$ cat src/rtl/rtmc_spi_cmd.sv
// SPI command engine: turns the op/address/data byte stream of one frame into a
// single register bus read or write and produces the per-byte response stream.
module rtmc_spi_cmd #(
   parameter int ADDR_W   = 8,
   parameter int DATA_W   = 16,
   parameter int MAX_POLL = 15
) (
   input  logic              clk,
   input  logic              rst,
   input  logic              frame_start,
   input  logic              rx_valid,
   input  logic [7:0]        rx_byte,
   output logic [7:0]        tx_byte,
   output logic [ADDR_W-1:0] bus_addr,
   output logic [DATA_W-1:0] bus_wdata,
   output logic              bus_wr,
   output logic              bus_rd,
   input  logic [DATA_W-1:0] bus_rdata,
   input  logic              bus_ack,
   input  logic              bus_err,
   output logic              busy
);

   localparam logic [7:0] OP_NOP       = 8'h00;
   localparam logic [7:0] OP_RD        = 8'h01;
   localparam logic [7:0] OP_WR        = 8'h02;
   localparam logic [7:0] RES_BUSY     = 8'h00;
   localparam logic [7:0] RES_ACK      = 8'h01;
   localparam logic [7:0] RES_ACK_DATA = 8'h02;
   localparam logic [7:0] RES_ERROR    = 8'hFF;
   localparam logic [7:0] MAX_POLL_C   = 8'(MAX_POLL);

   typedef enum logic [3:0] {
      ST_IDLE, ST_ADDR, ST_WDH, ST_WDL, ST_WAIT, ST_RDH, ST_RDL, ST_DONE, ST_ERR
   } state_t;

   state_t            state_r, state_nxt_s;
   logic [7:0]        tx_nxt_s;
   logic [7:0]        poll_cnt_r, poll_nxt_s;
   logic              op_rd_r, op_rd_nxt_s;
   logic              addr_ld_s, wdh_ld_s, wdl_ld_s, req_set_s;
   logic              req_pending_r, req_rd_r;
   logic              own_r;
   logic              done_r, done_err_r;
   logic [DATA_W-1:0] rdata_r;
   logic              issue_s, cmpl_s, cmpl_err_s;

   // own_r marks an in-flight transaction that belongs to the current frame;
   // acks for aborted frames only release busy.
   assign cmpl_s     = done_r | (bus_ack & own_r);
   assign cmpl_err_s = done_r ? done_err_r : bus_err;
   assign issue_s    = req_pending_r & ~frame_start & ~busy & ~bus_wr & ~bus_rd;

   // FSM state, response byte and poll counter registers
   always_ff @(posedge clk) begin
      if (rst) begin
         state_r    <= ST_IDLE;
         tx_byte    <= 8'h00;
         poll_cnt_r <= 8'd0;
         op_rd_r    <= 1'b0;
      end else begin
         state_r    <= state_nxt_s;
         tx_byte    <= tx_nxt_s;
         poll_cnt_r <= poll_nxt_s;
         op_rd_r    <= op_rd_nxt_s;
      end
   end

   // next-state, next response byte and datapath load controls
   always_comb begin
      state_nxt_s = state_r;
      tx_nxt_s    = tx_byte;
      poll_nxt_s  = poll_cnt_r;
      op_rd_nxt_s = op_rd_r;
      addr_ld_s   = 1'b0;
      wdh_ld_s    = 1'b0;
      wdl_ld_s    = 1'b0;
      req_set_s   = 1'b0;
      if (frame_start) begin
         state_nxt_s = ST_IDLE;
         tx_nxt_s    = RES_BUSY;
         poll_nxt_s  = 8'd0;
      end else if (rx_valid) begin
         case (state_r)
            ST_IDLE: begin
               case (rx_byte)
                  OP_RD: begin
                     op_rd_nxt_s = 1'b1;
                     tx_nxt_s    = RES_BUSY;
                     state_nxt_s = ST_ADDR;
                  end
                  OP_WR: begin
                     op_rd_nxt_s = 1'b0;
                     tx_nxt_s    = RES_BUSY;
                     state_nxt_s = ST_ADDR;
                  end
                  OP_NOP: begin
                     tx_nxt_s    = RES_ACK;
                     state_nxt_s = ST_DONE;
                  end
                  default: begin
                     tx_nxt_s    = RES_ERROR;
                     state_nxt_s = ST_ERR;
                  end
               endcase
            end
            ST_ADDR: begin
               addr_ld_s = 1'b1;
               tx_nxt_s  = RES_BUSY;
               if (op_rd_r) begin
                  req_set_s   = 1'b1;
                  state_nxt_s = ST_WAIT;
               end else begin
                  state_nxt_s = ST_WDH;
               end
            end
            ST_WDH: begin
               wdh_ld_s    = 1'b1;
               tx_nxt_s    = RES_BUSY;
               state_nxt_s = ST_WDL;
            end
            ST_WDL: begin
               wdl_ld_s    = 1'b1;
               req_set_s   = 1'b1;
               tx_nxt_s    = RES_BUSY;
               state_nxt_s = ST_WAIT;
            end
            ST_WAIT: begin
               if (cmpl_s) begin
                  if (cmpl_err_s) begin
                     tx_nxt_s    = RES_ERROR;
                     state_nxt_s = ST_ERR;
                  end else if (op_rd_r) begin
                     tx_nxt_s    = RES_ACK_DATA;
                     state_nxt_s = ST_RDH;
                  end else begin
                     tx_nxt_s    = RES_ACK;
                     state_nxt_s = ST_DONE;
                  end
               end else if (poll_cnt_r < MAX_POLL_C) begin
                  tx_nxt_s   = RES_BUSY;
                  poll_nxt_s = poll_cnt_r + 8'd1;
               end else begin
                  tx_nxt_s    = RES_ERROR;
                  state_nxt_s = ST_ERR;
               end
            end
            ST_RDH: begin
               tx_nxt_s    = rdata_r[DATA_W-1 -: 8];
               state_nxt_s = ST_RDL;
            end
            ST_RDL: begin
               tx_nxt_s    = rdata_r[7:0];
               state_nxt_s = ST_DONE;
            end
            ST_DONE: begin
               tx_nxt_s = RES_BUSY;
            end
            ST_ERR: begin
               tx_nxt_s = RES_ERROR;
            end
            default: begin
               tx_nxt_s    = RES_ERROR;
               state_nxt_s = ST_ERR;
            end
         endcase
      end else begin
         state_nxt_s = state_r;
      end
   end

   // bus address/data latches, strobe issue, busy and completion capture
   always_ff @(posedge clk) begin
      if (rst) begin
         bus_addr      <= '0;
         bus_wdata     <= '0;
         bus_wr        <= 1'b0;
         bus_rd        <= 1'b0;
         busy          <= 1'b0;
         req_pending_r <= 1'b0;
         req_rd_r      <= 1'b0;
         own_r         <= 1'b0;
         done_r        <= 1'b0;
         done_err_r    <= 1'b0;
         rdata_r       <= '0;
      end else begin
         if (addr_ld_s) bus_addr <= ADDR_W'(rx_byte);
         if (wdh_ld_s)  bus_wdata[DATA_W-1 -: 8] <= rx_byte;
         if (wdl_ld_s)  bus_wdata[7:0] <= rx_byte;
         bus_wr <= issue_s & ~req_rd_r;
         bus_rd <= issue_s & req_rd_r;

         if (frame_start)    req_pending_r <= 1'b0;
         else if (req_set_s) req_pending_r <= 1'b1;
         else if (issue_s)   req_pending_r <= 1'b0;
         if (req_set_s)      req_rd_r      <= op_rd_r;

         if (bus_ack)               busy <= 1'b0;
         else if (bus_wr || bus_rd) busy <= 1'b1;

         if (frame_start)  own_r <= 1'b0;
         else if (issue_s) own_r <= 1'b1;
         else if (bus_ack) own_r <= 1'b0;

         if (frame_start || req_set_s) begin
            done_r     <= 1'b0;
            done_err_r <= 1'b0;
         end else if (bus_ack && own_r) begin
            done_r     <= 1'b1;
            done_err_r <= bus_err;
         end
         if (bus_ack && own_r && !frame_start) rdata_r <= bus_rdata;
      end
   end

endmodule
$ cat config.mk
export PLATFORM = ihp-sg13g2
export DESIGN_NAME = rtmc_spi_cmd
export DESIGN_NICKNAME = d
export VERILOG_FILES = /design/src/rtl/rtmc_spi_cmd.sv
export SDC_FILE = /design/constraint.sdc
export NUM_CORES = 1
export LEC_CHECK = 0
export BUFFER_PORTS_ARGS = -buffer_cell sg13g2_buf_2
export CORE_AREA = 24 24 113 181
export DETAILED_ROUTE_END_ITERATION = 10
export DIE_AREA = 0 0 137 205
export GPL_TIMING_DRIVEN = 0
export HOLD_SLACK_MARGIN = 0.15
export PLACE_DENSITY = 0.64
export REMOVE_ABC_BUFFERS = 1
export SKIP_LAST_GASP = 1
export SLEW_MARGIN = 20
export SYNTH_ARGS = -nofsm -noshare
export SYNTH_HDL_FRONTEND = slang
export SYNTH_SLANG_ARGS = --single-unit
$ cat constraint.sdc
create_clock -name clk -period 1.43 [get_ports clk]
set_input_delay 0.2145 -clock clk [delete_from_list [all_inputs] [get_ports clk]]
set_output_delay 0.2145 -clock clk [all_outputs]
set_load 0.005 [all_outputs]
==> results.md, run 1 <==
- Iteration-0 DRC Markers: 139
- Max Cap Viol: 0
- Fmax: 0.744 GHz
- VDD IR-drop max: 8.80 mV
- Antenna cells: 0
- Starting Density: 0.446
- Number of synthesis warnings: 1
- Most common cell in the netlist: nand2_1
- Final Hold Viols: 0
- First-pass GRT wire length: 19.6 mm
- Setup CP Type: input port to flip-flop
- Pwr dens: 626 nW/um^2
- I/O pin cnt: 65
- CTS Buffer Depth: 2
- Largest net degree at the start of global routing: 17
- Syn-to-layout area delta: 39.8%
- Post-synth top flop: dfrbpq_1
- Placed Area: 7060 um^2
- Setup violations, final: 0
- CP arrival: 1510 ps
- Crit-path cells: dlygate4sd3_1 > buf_2 > or4_1 > nor3_1 > nand4_1 > mux2_1 > nor2b_1
- RSZ-0062 raised after global routing: yes
- TritonCTS buffer count: 17
- Gate power share: 0.046
- CTS Sinks: 69
- Vias in the first global route: 3020
- Switching Share: 0.152
- Leak Pwr: 0.361 uW
- Netlist cell types: 33
- Metal4 wire length: 307 um
- Clock power frac: 0.449
- Share of layout cells above drive strength 1: 0.173
- WL final: 12.3 mm
- Die width: 137 um
- Multi-input logic area: 2370 um^2
- Req. time, crit path: 1600 ps
- Clock skew: 5.75 ps
- Port bufs: 64
- Yosys reg bits: 69
- Gr ovfl total: 0
- TritonCTS clock tree: done
- R2r startpoint: state_r[3]$_SDFFE_PP0P_
- Initial antenna violation count: 0
- # DRC: 0
- Failing checks: max-fanout violations
- CP endpoint kind: flip-flop
- Metal3 wire len: 4.87 mm
- Die height: 205 um
- Design area: 8380 um^2
- Worst path max stage delay: 360 ps
- Avg Cell Area, Syn: 17.2 um^2
- Root buffer cell: buf_8
- Pre-CTS WS: -211 ps
- Share of the synthesized area in the top cell type: 0.564
- R2R cell count: 6
- Hold WC Path Type: input port to flip-flop
- Clock-pin slew on the worst setup and hold paths: 30 ps
- Antenna viol nets, final: 0
- Critical path fanouts, max: 4
- FILL cells: 738
- Layout Utilization: 0.624
- Pint: 4440 uW
- Worst hold start: frame_start
- Worst-margin pin slew: 301 ps
- P_sw: 800 uW
- Post-layout min period: 1340 ps
- Max transition margin: 0.880
- GRT Total Usage: 0.0630
- FF/Latch Area: 3380 um^2
- Synth Cell Area: 5990 um^2
- Cell Rows: 40
- Final Total Pwr: 5240 uW
- Routed length per instance: 22.3 um
- Core Box Area: 13400 um^2
- Final #Nets: 571
- Cells after Synth: 348
- Tcrit/Tclk final: 0.939
- Tapcell Cnt: 0
- DIE AREA: 28100 um^2
- Setup slack after layout: 86.6 ps
- Routability-driven placement congestion ratio: 0.502
- Pins Over Slew Limit: 0
- Hold depth: 4
- Clock latency on the worst-skew pair: 290 ps
- Via count: 2846
- Seq/Total Area, Yosys: 0.564
- R2R setup slack: 100 ps
- Reg-to-Reg End: bus_addr[0]$_SDFFE_PP0P_
- Area contributors post-synth: dfrbpq_1 (56%), nand2_1 (8.6%), a21oi_1 (7.3%), mux2_1 (2.7%), o21ai_1 (2.7%)
- Flop pwr share: 0.505
- WL Metal2: 7.10 mm
- DR vias/cell: 5.17
- Most frequent cells after synthesis: nand2_1 (71), dfrbpq_1 (69), a21oi_1 (48)
- H-tree Lvls: 4
- Status: finished with violations
- CP Launch Type: input port
- WHS Endpoint: rdata_r[11]$_SDFFE_PP0P_
- Drt pass-1 iters: 4
- CP max stage cell: dlygate4sd3_1
- Cell taking the most area after synthesis: dfrbpq_1
- Detail Placement HPWL: 9.39 mm
- Max-fanout violation count: 1
[cell families (layout without fill, tap and decap cells)]
kind of cell,Yosys count,in the layout,share of synthesized area
AO/OA/AOI/OAI,82,82,0.131
XOR/XNOR,5,5,0.0121
buffers and inverters,24,158,0.0403
flip-flops,69,69,0.564
multiplexers,9,9,0.0273
other,1,69,0.00121
AND/OR/NAND/NOR,158,158,0.224
[state kept, by name (all words and copies together), names as in the netlist]
signal	cells
bus_wdata	16
rdata_r	16
bus_addr	8
poll_cnt_r	8
tx_byte	8
state_r	4
bus_rd	1
bus_wr	1
busy	1
done_err_r	1
done_r	1
op_rd_r	1
own_r	1
req_pending_r	1
req_rd_r	1
[metal layers]
| metal | global-route usage | part of all wire | up-vias |
|---|---|---|---|
| Metal3 | 0.0857 | 0.40 | 54 |
| Metal2 | 0.176 | 0.58 | 1216 |
| Metal1 | - | - | 1576 |
| Metal5 | 0 | 0 | - |
| Metal4 | 0.00161 | 0.025 | 0 |
[per-stage QoR]
stage	std cells	setup TNS (ps)	hold slack, ps
after floorplan	398	0	244
after global placement	462	-5370	260
after detailed placement	488	-2090	266
after CTS	547	0	194
after global routing	550	-20.6	199
final	550	0	195
[power by group through the flow]
stage | clock (uW) | sequential, uW | combinational, uW
after global routing | 2480 | 2650 | 267
after CTS | 2400 | 2650 | 235
final | 2360 | 2650 | 239
after detailed placement | 0 | 2670 | 184
after global placement | 0 | 2680 | 162
after floorplan | 0 | 2680 | 80.1
[placed cells by master, fill, tap and decap left out, types with 3 or more instances in the layout]
master	n
buf_2	69
a22oi_1	12
nor2b_1	14
or2_1	3
nor2b_2	3
or4_1	3
nor2_1	18
buf_16	16
nand2b_1	13
dlygate4sd3_1	26
a221oi_1	3
mux2_1	9
nand3_1	4
nand2_1	71
a21oi_1	48
and2_1	9
tiehi	69
o21ai_1	18
xor2_1	4
inv_1	16
dfrbpq_1	69
nor3_1	8
buf_1	28
nand4_1	5
[timing repair]
item	CTS	global route
pin swaps	3	1
hold buffers	26	0
setup buffers	5	3
gates resized for setup	0	3
cloned	0	0
setup endpoints to repair	18	16
endpoints found under the hold margin	33	0
[final cells by class]
type | count | area share
clock inverter | 11 | 0.00715
multi-input combinational | 254 | 0.283
clock buffer | 17 | 0.0895
inverter | 6 | 0.00541
sequential | 69 | 0.404
tie | 69 | 0.0598
timing repair buffer | 124 | 0.151
[worst max-delay path: cells and delay by family]
kind,cells,cell delay (ps)
buf+inv,2,460
mux,1,160
simple gates,4,670
[how the worst max path moves through the flow]
| stage | end | slack, ps | from | cells past startpoint |
|---|---|---|---|---|
| after floorplan | bus_wdata[10]$_SDFFE_PP0P_ | 200 | state_r[2]$_SDFFE_PP0P_ | 4 |
| after global placement | bus_rd$_SDFF_PP0_ | -330 | rst | 4 |
| after detailed placement | bus_wdata[11]$_SDFFE_PP0P_ | -210 | rx_valid | 6 |
| after CTS | tx_byte[0]$_SDFFE_PP0P_ | 50 | state_r[1]$_SDFFE_PP0P_ | 8 |
| after global routing | op_rd_r$_SDFFE_PP0P_ | -10 | rx_byte[7] | 7 |
| final | op_rd_r$_SDFFE_PP0P_ | 90 | rx_byte[7] | 7 |
Note: power is estimated with default switching activity, not from simulation.
==> run 2, diff against run 1 <==
- BUFFER_PORTS_ARGS: -buffer_cell sg13g2_buf_2 -> unset
- DONT_BUFFER_PORTS: unset -> 1
- PLACE_DENSITY: 0.64 -> 0.58
==> run 2 against run 1 <==
Effect of this change: the run still ends with max-fanout violations unresolved; clock power about the same; via count is 4.9% lower; sequential cell count unchanged; worst hold slack better by 5.8 ps; largest power group unchanged; die area unchanged; critical path type is now flip-flop to flip-flop; sequential power about the same; first-iteration DRC count fell by 14%.
==> results.md, run 2 (synthesized netlist as in run 1, its figures left out) <==
- Setup slack after layout: 69.9 ps
- Setup violations, final: 0
- Gate power share: 0.037
- Starting Density: 0.446
- Req. time, crit path: 1590 ps
- Switching Share: 0.154
- CP arrival: 1520 ps
- Metal4 usage: 0.00129
- Syn-to-layout area delta: 30.9%
- Finished Layout Cells: 492
- Pint: 4420 uW
- Post-layout min period: 1360 ps
- Die width: 137 um
- CTS Buffer Depth: 2
- CP max stage cell: and4_1
- CP endpoint kind: flip-flop
- First-pass GRT wire length: 19.5 mm
- Metal3 Usage GRT: 0.0920
- DIE AREA: 28100 um^2
- Iteration-0 DRC Markers: 120
- Fin Setup TNS: 0 ps
- Fmax: 0.735 GHz
- CP Launch Type: flip-flop
- Tcrit/Tclk final: 0.951
- TritonCTS buffer count: 17
- Drt pass-1 iters: 4
- CTS Sinks: 69
- Leak Pwr: 0.392 uW
- I/O pin cnt: 65
- Max transition margin: 0.877
- Root buffer cell: buf_8
- Antenna viol nets, final: 0
- GR peak layer: Metal2
- Hold depth: 4
- Worst Path Buf+Inv: 2
- FF/Latch Area: 3380 um^2
- Detail Placement HPWL: 8.80 mm
- Routability-driven placement congestion ratio: 0.501
- Multi-input logic area: 2360 um^2
- Pins Over Slew Limit: 0
- Core Box Area: 13400 um^2
- TritonCTS clock tree: done
- # DRC: 0
- Max-fanout violation count: 1
- Final #Nets: 505
- Gr ovfl total: 0
- Worst path max stage delay: 260 ps
- GRT Total Usage: 0.0636
- CP startpoint: state_r[3]$_SDFFE_PP0P_
- Clock skew: 6.26 ps
- Via count: 2707
- Clock latency on the worst-skew pair: 290 ps
- Delay-heaviest family, CP: simple AND/OR/NAND/NOR gates
- VDD IR-drop max: 8.24 mV
- Hold WC Path Type: input port to flip-flop
- Worst hold start: rx_byte[5]
- Commonest non-fill, non-tap cell in the layout: nand2_1
- Largest regs: bus_wdata: 16 flops, rdata_r: 16 flops
- Initial antenna violation count: 0
- Metal2 global-route usage: 0.171
- Status: finished with violations
- Vias in the first global route: 2735
- Pwr dens: 666 nW/um^2
- H-tree Lvls: 4
- Cells after DPL: 414
- Max Cap Viol: 0
- Share of layout cells above drive strength 1: 0.0537
- Setup CP Type: flip-flop to flip-flop
- RSZ-0062 raised after global routing: no
- Clock-pin slew on the worst setup and hold paths: 30 ps
- Cell Rows: 40
- Flop pwr share: 0.508
- Worst-margin pin slew: 307 ps
- Final Hold Viols: 0
- FILL cells: 729
- Commonest non-fill, non-tap cells in the layout: nand2_1 (71), dfrbpq_1 (69), tiehi (69), a21oi_1 (48), dlygate4sd3_1 (30)
- Critical path fanouts, max: 8
- Critical path depth: 7
- Port bufs: 0
- Crit-path cells: buf_1 > nor2b_2 > and4_1 > nor2b_2 > buf_1 > nand2_1 > a21oi_1
- Die height: 205 um
- Largest net degree at the start of global routing: 44
- R2r startpoint: state_r[3]$_SDFFE_PP0P_
- R2R cell count: 7
- Pre-CTS WS: -122 ps
- Routed length per instance: 26.2 um
- WL final: 12.9 mm
- Clock power frac: 0.455
- DR vias/cell: 5.50
- Tapcell Cnt: 0
- Failing checks: max-fanout violations
- P_sw: 803 uW
-- run 2: cell types whose count changed in the layout (fill, tap and decap cells not counted) --
cell	before	now
buf_2	69	1
antennanp	0	8
dlygate4sd3_1	26	30
buf_1	28	26
nor4_1	1	2
nor4_2	2	1
-- run 2: timing repair --
item	in CTS	in global routing
hold endpoints to repair	60	0
pin swaps	1	1
resized for setup	0	0
hold buffers	30	0
endpoints found under the setup margin	8	3
setup buffers	1	4
-- run 2: layout make-up --
class | instances | area share
multi-input cells | 254 | 0.301
diodes | 8 | 0.00555
inverters | 6 | 0.00578
repair buffers | 58 | 0.0895
flip-flops and latches | 69 | 0.431
clock inverters | 11 | 0.00763
clock buffers | 17 | 0.0955
tie cells | 69 | 0.0638
-- run 2: worst register-to-register path, stage by stage (launching register included) --
cell,delay [ps]
dfrbpq_1,200
buf_1,170
nor2b_2,110
and4_1,260
nor2b_2,230
buf_1,130
nand2_1,60
a21oi_1,70
-- run 2: final timing paths --
path	to	slack [ps]
worst min register to register	poll_cnt_r[6]$_SDFFE_PP0P_	270
worst max-delay path	bus_addr[6]$_SDFFE_PP0P_	70
worst min-delay path	state_r[3]$_SDFFE_PP0P_	200
worst max register to register	bus_addr[6]$_SDFFE_PP0P_	70
-- run 2: metal layers --
layer,vias up,share of wire,routed length (um)
Metal5,-,0,0
Metal3,42,0.40,5120
Metal1,1457,-,-
Metal4,0,0.022,281
Metal2,1208,0.58,7460
-- run 2: power by group through the flow --
stage	Combinational, uW	Clock, uW	Sequential [uW]
floorplan	80.1	0	2680
global placement	96.1	0	2680
detailed placement	111	0	2680
CTS	183	2430	2650
global route	214	2500	2650
finish	195	2370	2650
-- run 2: stage by stage --
stage | area [um^2] | total power, uW | hold WS [ps] | util
after floorplan | 6290 | 2760 | 244 | -
after global placement | 6290 | 2780 | 261 | 0.468
after detailed placement | 6400 | 2790 | 265 | 0.477
after CTS | 7720 | 5260 | 185 | 0.575
after global routing | 7800 | 5370 | 207 | 0.581
final | 7840 | 5220 | 201 | 0.584
==> run 3, diff against run 2 <==
- ABC_AREA: unset -> 1
- CELL_PAD_IN_SITES_DETAIL_PLACEMENT: unset -> 0
- CELL_PAD_IN_SITES_GLOBAL_PLACEMENT: unset -> 2
- CORE_AREA: 24 24 113 181 -> 24 24 119 193
- DIE_AREA: 0 0 137 205 -> 0 0 143 217
- PLACE_DENSITY: 0.58 -> 0.76
==> run 3 against run 2 <==
Effect of this change: the flow still finishes with violations (max-fanout violations); final cell count grew 8.3%; die area grew 10%; first-iteration DRC count shrank 18%; worst setup slack gained 61 ps; combinational power grew 8%; critical endpoint is now bus_wdata[4]$_SDFFE_PP0P_; largest power group unchanged.
==> results.md, run 3 <==
- Status: finished with violations
- Failing checks: max-fanout violations
- Setup slack after layout: 130 ps
- Routability-driven placement congestion ratio: 0.482
- Hold WS: 172 ps
- Crit-path cells: nor2_2 > nor2b_2 > nand2_2 > buf_1 > buf_2 > o21ai_1 > a21oi_1
- Pwr dens: 668 nW/um^2
- CP endpoint kind: flip-flop
- TritonCTS buffer count: 17
- I/O pin cnt: 65
- Req. time, crit path: 1600 ps
- Pre-CTS WS: 85.0 ps
- Post-synth top flop: dfrbpq_1
- Tcrit/Tclk final: 0.909
- Clock skew: 6.45 ps
- DR vias/cell: 5.19
- DIE AREA: 31000 um^2
- Share of layout cells above drive strength 1: 0.0732
- Area contributors post-synth: dfrbpq_1 (56%), o21ai_1 (8.6%), a21oi_1 (8.2%), nand2_1 (6.8%), inv_1 (5.3%)
- Most common cell in the netlist: dfrbpq_1
- WL final: 12.6 mm
- Share of the synthesized area in the top cell type: 0.563
- Largest net degree at the start of global routing: 17
- Switching Share: 0.158
- CP arrival: 1470 ps
- Clock power frac: 0.454
- Clock-pin slew on the worst setup and hold paths: 30 ps
- GRT Total Usage: 0.0595
- Post-CTS Setup Repair Bufs: 0
- Fmax: 0.769 GHz
- Setup violations, final: 0
- Tapcell Cnt: 0
- # DRC: 0
- Cells after DPL: 473
- Antenna viol nets, final: 0
- Post-layout min period: 1300 ps
- Cells after Synth: 395
- Setup CP Type: flip-flop to flip-flop
- Initial antenna violation count: 0
- Number of synthesis warnings: 1
- Gate power share: 0.040
- Worst-margin pin slew: 244 ps
- Commonest non-fill, non-tap cells in the layout: inv_1 (69), dfrbpq_1 (69), tiehi (69), o21ai_1 (57), nand2_1 (56)
- H-tree Lvls: 4
- Cell taking the most area after synthesis: dfrbpq_1
- CTS Sinks: 69
- Via count: 2764
- First-pass GRT wire length: 19.7 mm
- Critical path fanouts, max: 8
- Die height: 217 um
- Avg Cell Area, Syn: 15.2 um^2
- Root buffer cell: buf_8
- Core Box Area: 15700 um^2
- Final Total Pwr: 5260 uW
- Max Cap Viol: 0
- Detail Placement HPWL: 9.96 mm
- Vias in the first global route: 2838
- Gr ovfl total: 0
- Max-fanout violation count: 1
- Leak Pwr: 0.533 uW
- Starting Density: 0.382
- VDD IR-drop max: 4.19 mV
- Max transition margin: 0.903
- Worst path max stage delay: 210 ps
- Final #Nets: 554
- Clock latency on the worst-skew pair: 300 ps
- Yosys reg bits: 69
- Iteration-0 DRC Markers: 99
- Pint: 4430 uW
- R2R cell count: 7
- Routed length per instance: 23.7 um
- Hold WC Path Type: input port to flip-flop
- Synth Cell Area: 6010 um^2
- Final Hold Viols: 0
- Drt pass-1 iters: 4
- CP max stage cell: dfrbpq_1
- Pins Over Slew Limit: 0
- TritonCTS clock tree: done
- Netlist cell types: 20
- Die width: 143 um
- RSZ-0062 raised after global routing: no
- Antenna cells: 0
- CP Launch Type: flip-flop
- Syn-to-layout area delta: 31.0%
- P_sw: 829 uW
- Seq/Total Area, Yosys: 0.563
- Flop pwr share: 0.506
- Most frequent cells after synthesis: dfrbpq_1 (69), inv_1 (58), o21ai_1 (57)
- Port bufs: 0
- CTS Buffer Depth: 2
- Finished Layout Cells: 533
- Cell Rows: 44
- Largest regs: bus_wdata: 16 flops, rdata_r: 16 flops
- Hold depth: 3
run 3: area by class of cell:
class                      instances  area [um^2]
sequential                        69         3380
tie                               69          501
clock inverter                    11         59.9
inverter                          61          337
multi-input combinational        251         2170
clock buffer                      17          749
timing repair buffer              55          677
fill                             934         7860
run 3: path summary, 6_finish.rpt:
path | start | endpoint | slack (ps)
worst max-delay path | state_r[3]$_SDFFE_PP0P_ | bus_wdata[4]$_SDFFE_PP0P_ | 130
worst min-delay path | rx_valid | done_r$_SDFFE_PP0P_ | 170
worst max register to register | state_r[3]$_SDFFE_PP0P_ | bus_wdata[4]$_SDFFE_PP0P_ | 130
worst min register to register | req_rd_r$_SDFFE_PP0P_ | bus_wr$_SDFF_PP0_ | 250
run 3: per-stage QoR:
| step | area [um^2] | TNS (ps) | utilization |
|---|---|---|---|
| finish | 7870 | 0 | 0.500 |
| global route | 7870 | 0 | 0.500 |
| CTS | 7850 | 0 | 0.499 |
| detailed placement | 6550 | 0 | 0.417 |
| global placement | 6380 | -380 | 0.406 |
| floorplan | 6380 | 0 | - |
run 3: critical path, delay by kind of cell (launching register included):
kind / cells / cell delay, ps
flip-flops: 1 / 210
buffers and inverters: 2 / 380
AO/OA/AOI/OAI: 2 / 160
AND/OR/NAND/NOR: 3 / 410
run 3: cells by family (layout without fill, tap and decap cells):
logic type             count (synthesis)  after routing  synth area share
AO/OA/AOI/OAI                        112            112             0.169
XOR/XNOR                               2              2           0.00483
buffers and inverters                 74            144            0.0755
flip-flops                            69             69             0.563
other                                  1             69           0.00121
AND/OR/NAND/NOR                      137            137             0.186
run 3: metal layers:
layer,GRT usage,part of all wire,routed length (um)
Metal5,0,0,0
Metal4,0.000145,0.0098,124
Metal3,0.0848,0.40,5000
Metal2,0.160,0.59,7510
run 3: repair_timing:
item,CTS,global route
hold buffers,30,0
endpoints found under the hold margin,58,0
gates resized for setup,0,3
setup endpoints to repair,0,11
run 3: power groups by stage:
stage	clock network, uW	logic (uW)	registers, uW
after floorplan	0	113	2680
after global placement	0	144	2680
after detailed placement	0	148	2680
after CTS	2430	209	2660
after global routing	2500	241	2660
final	2390	210	2660
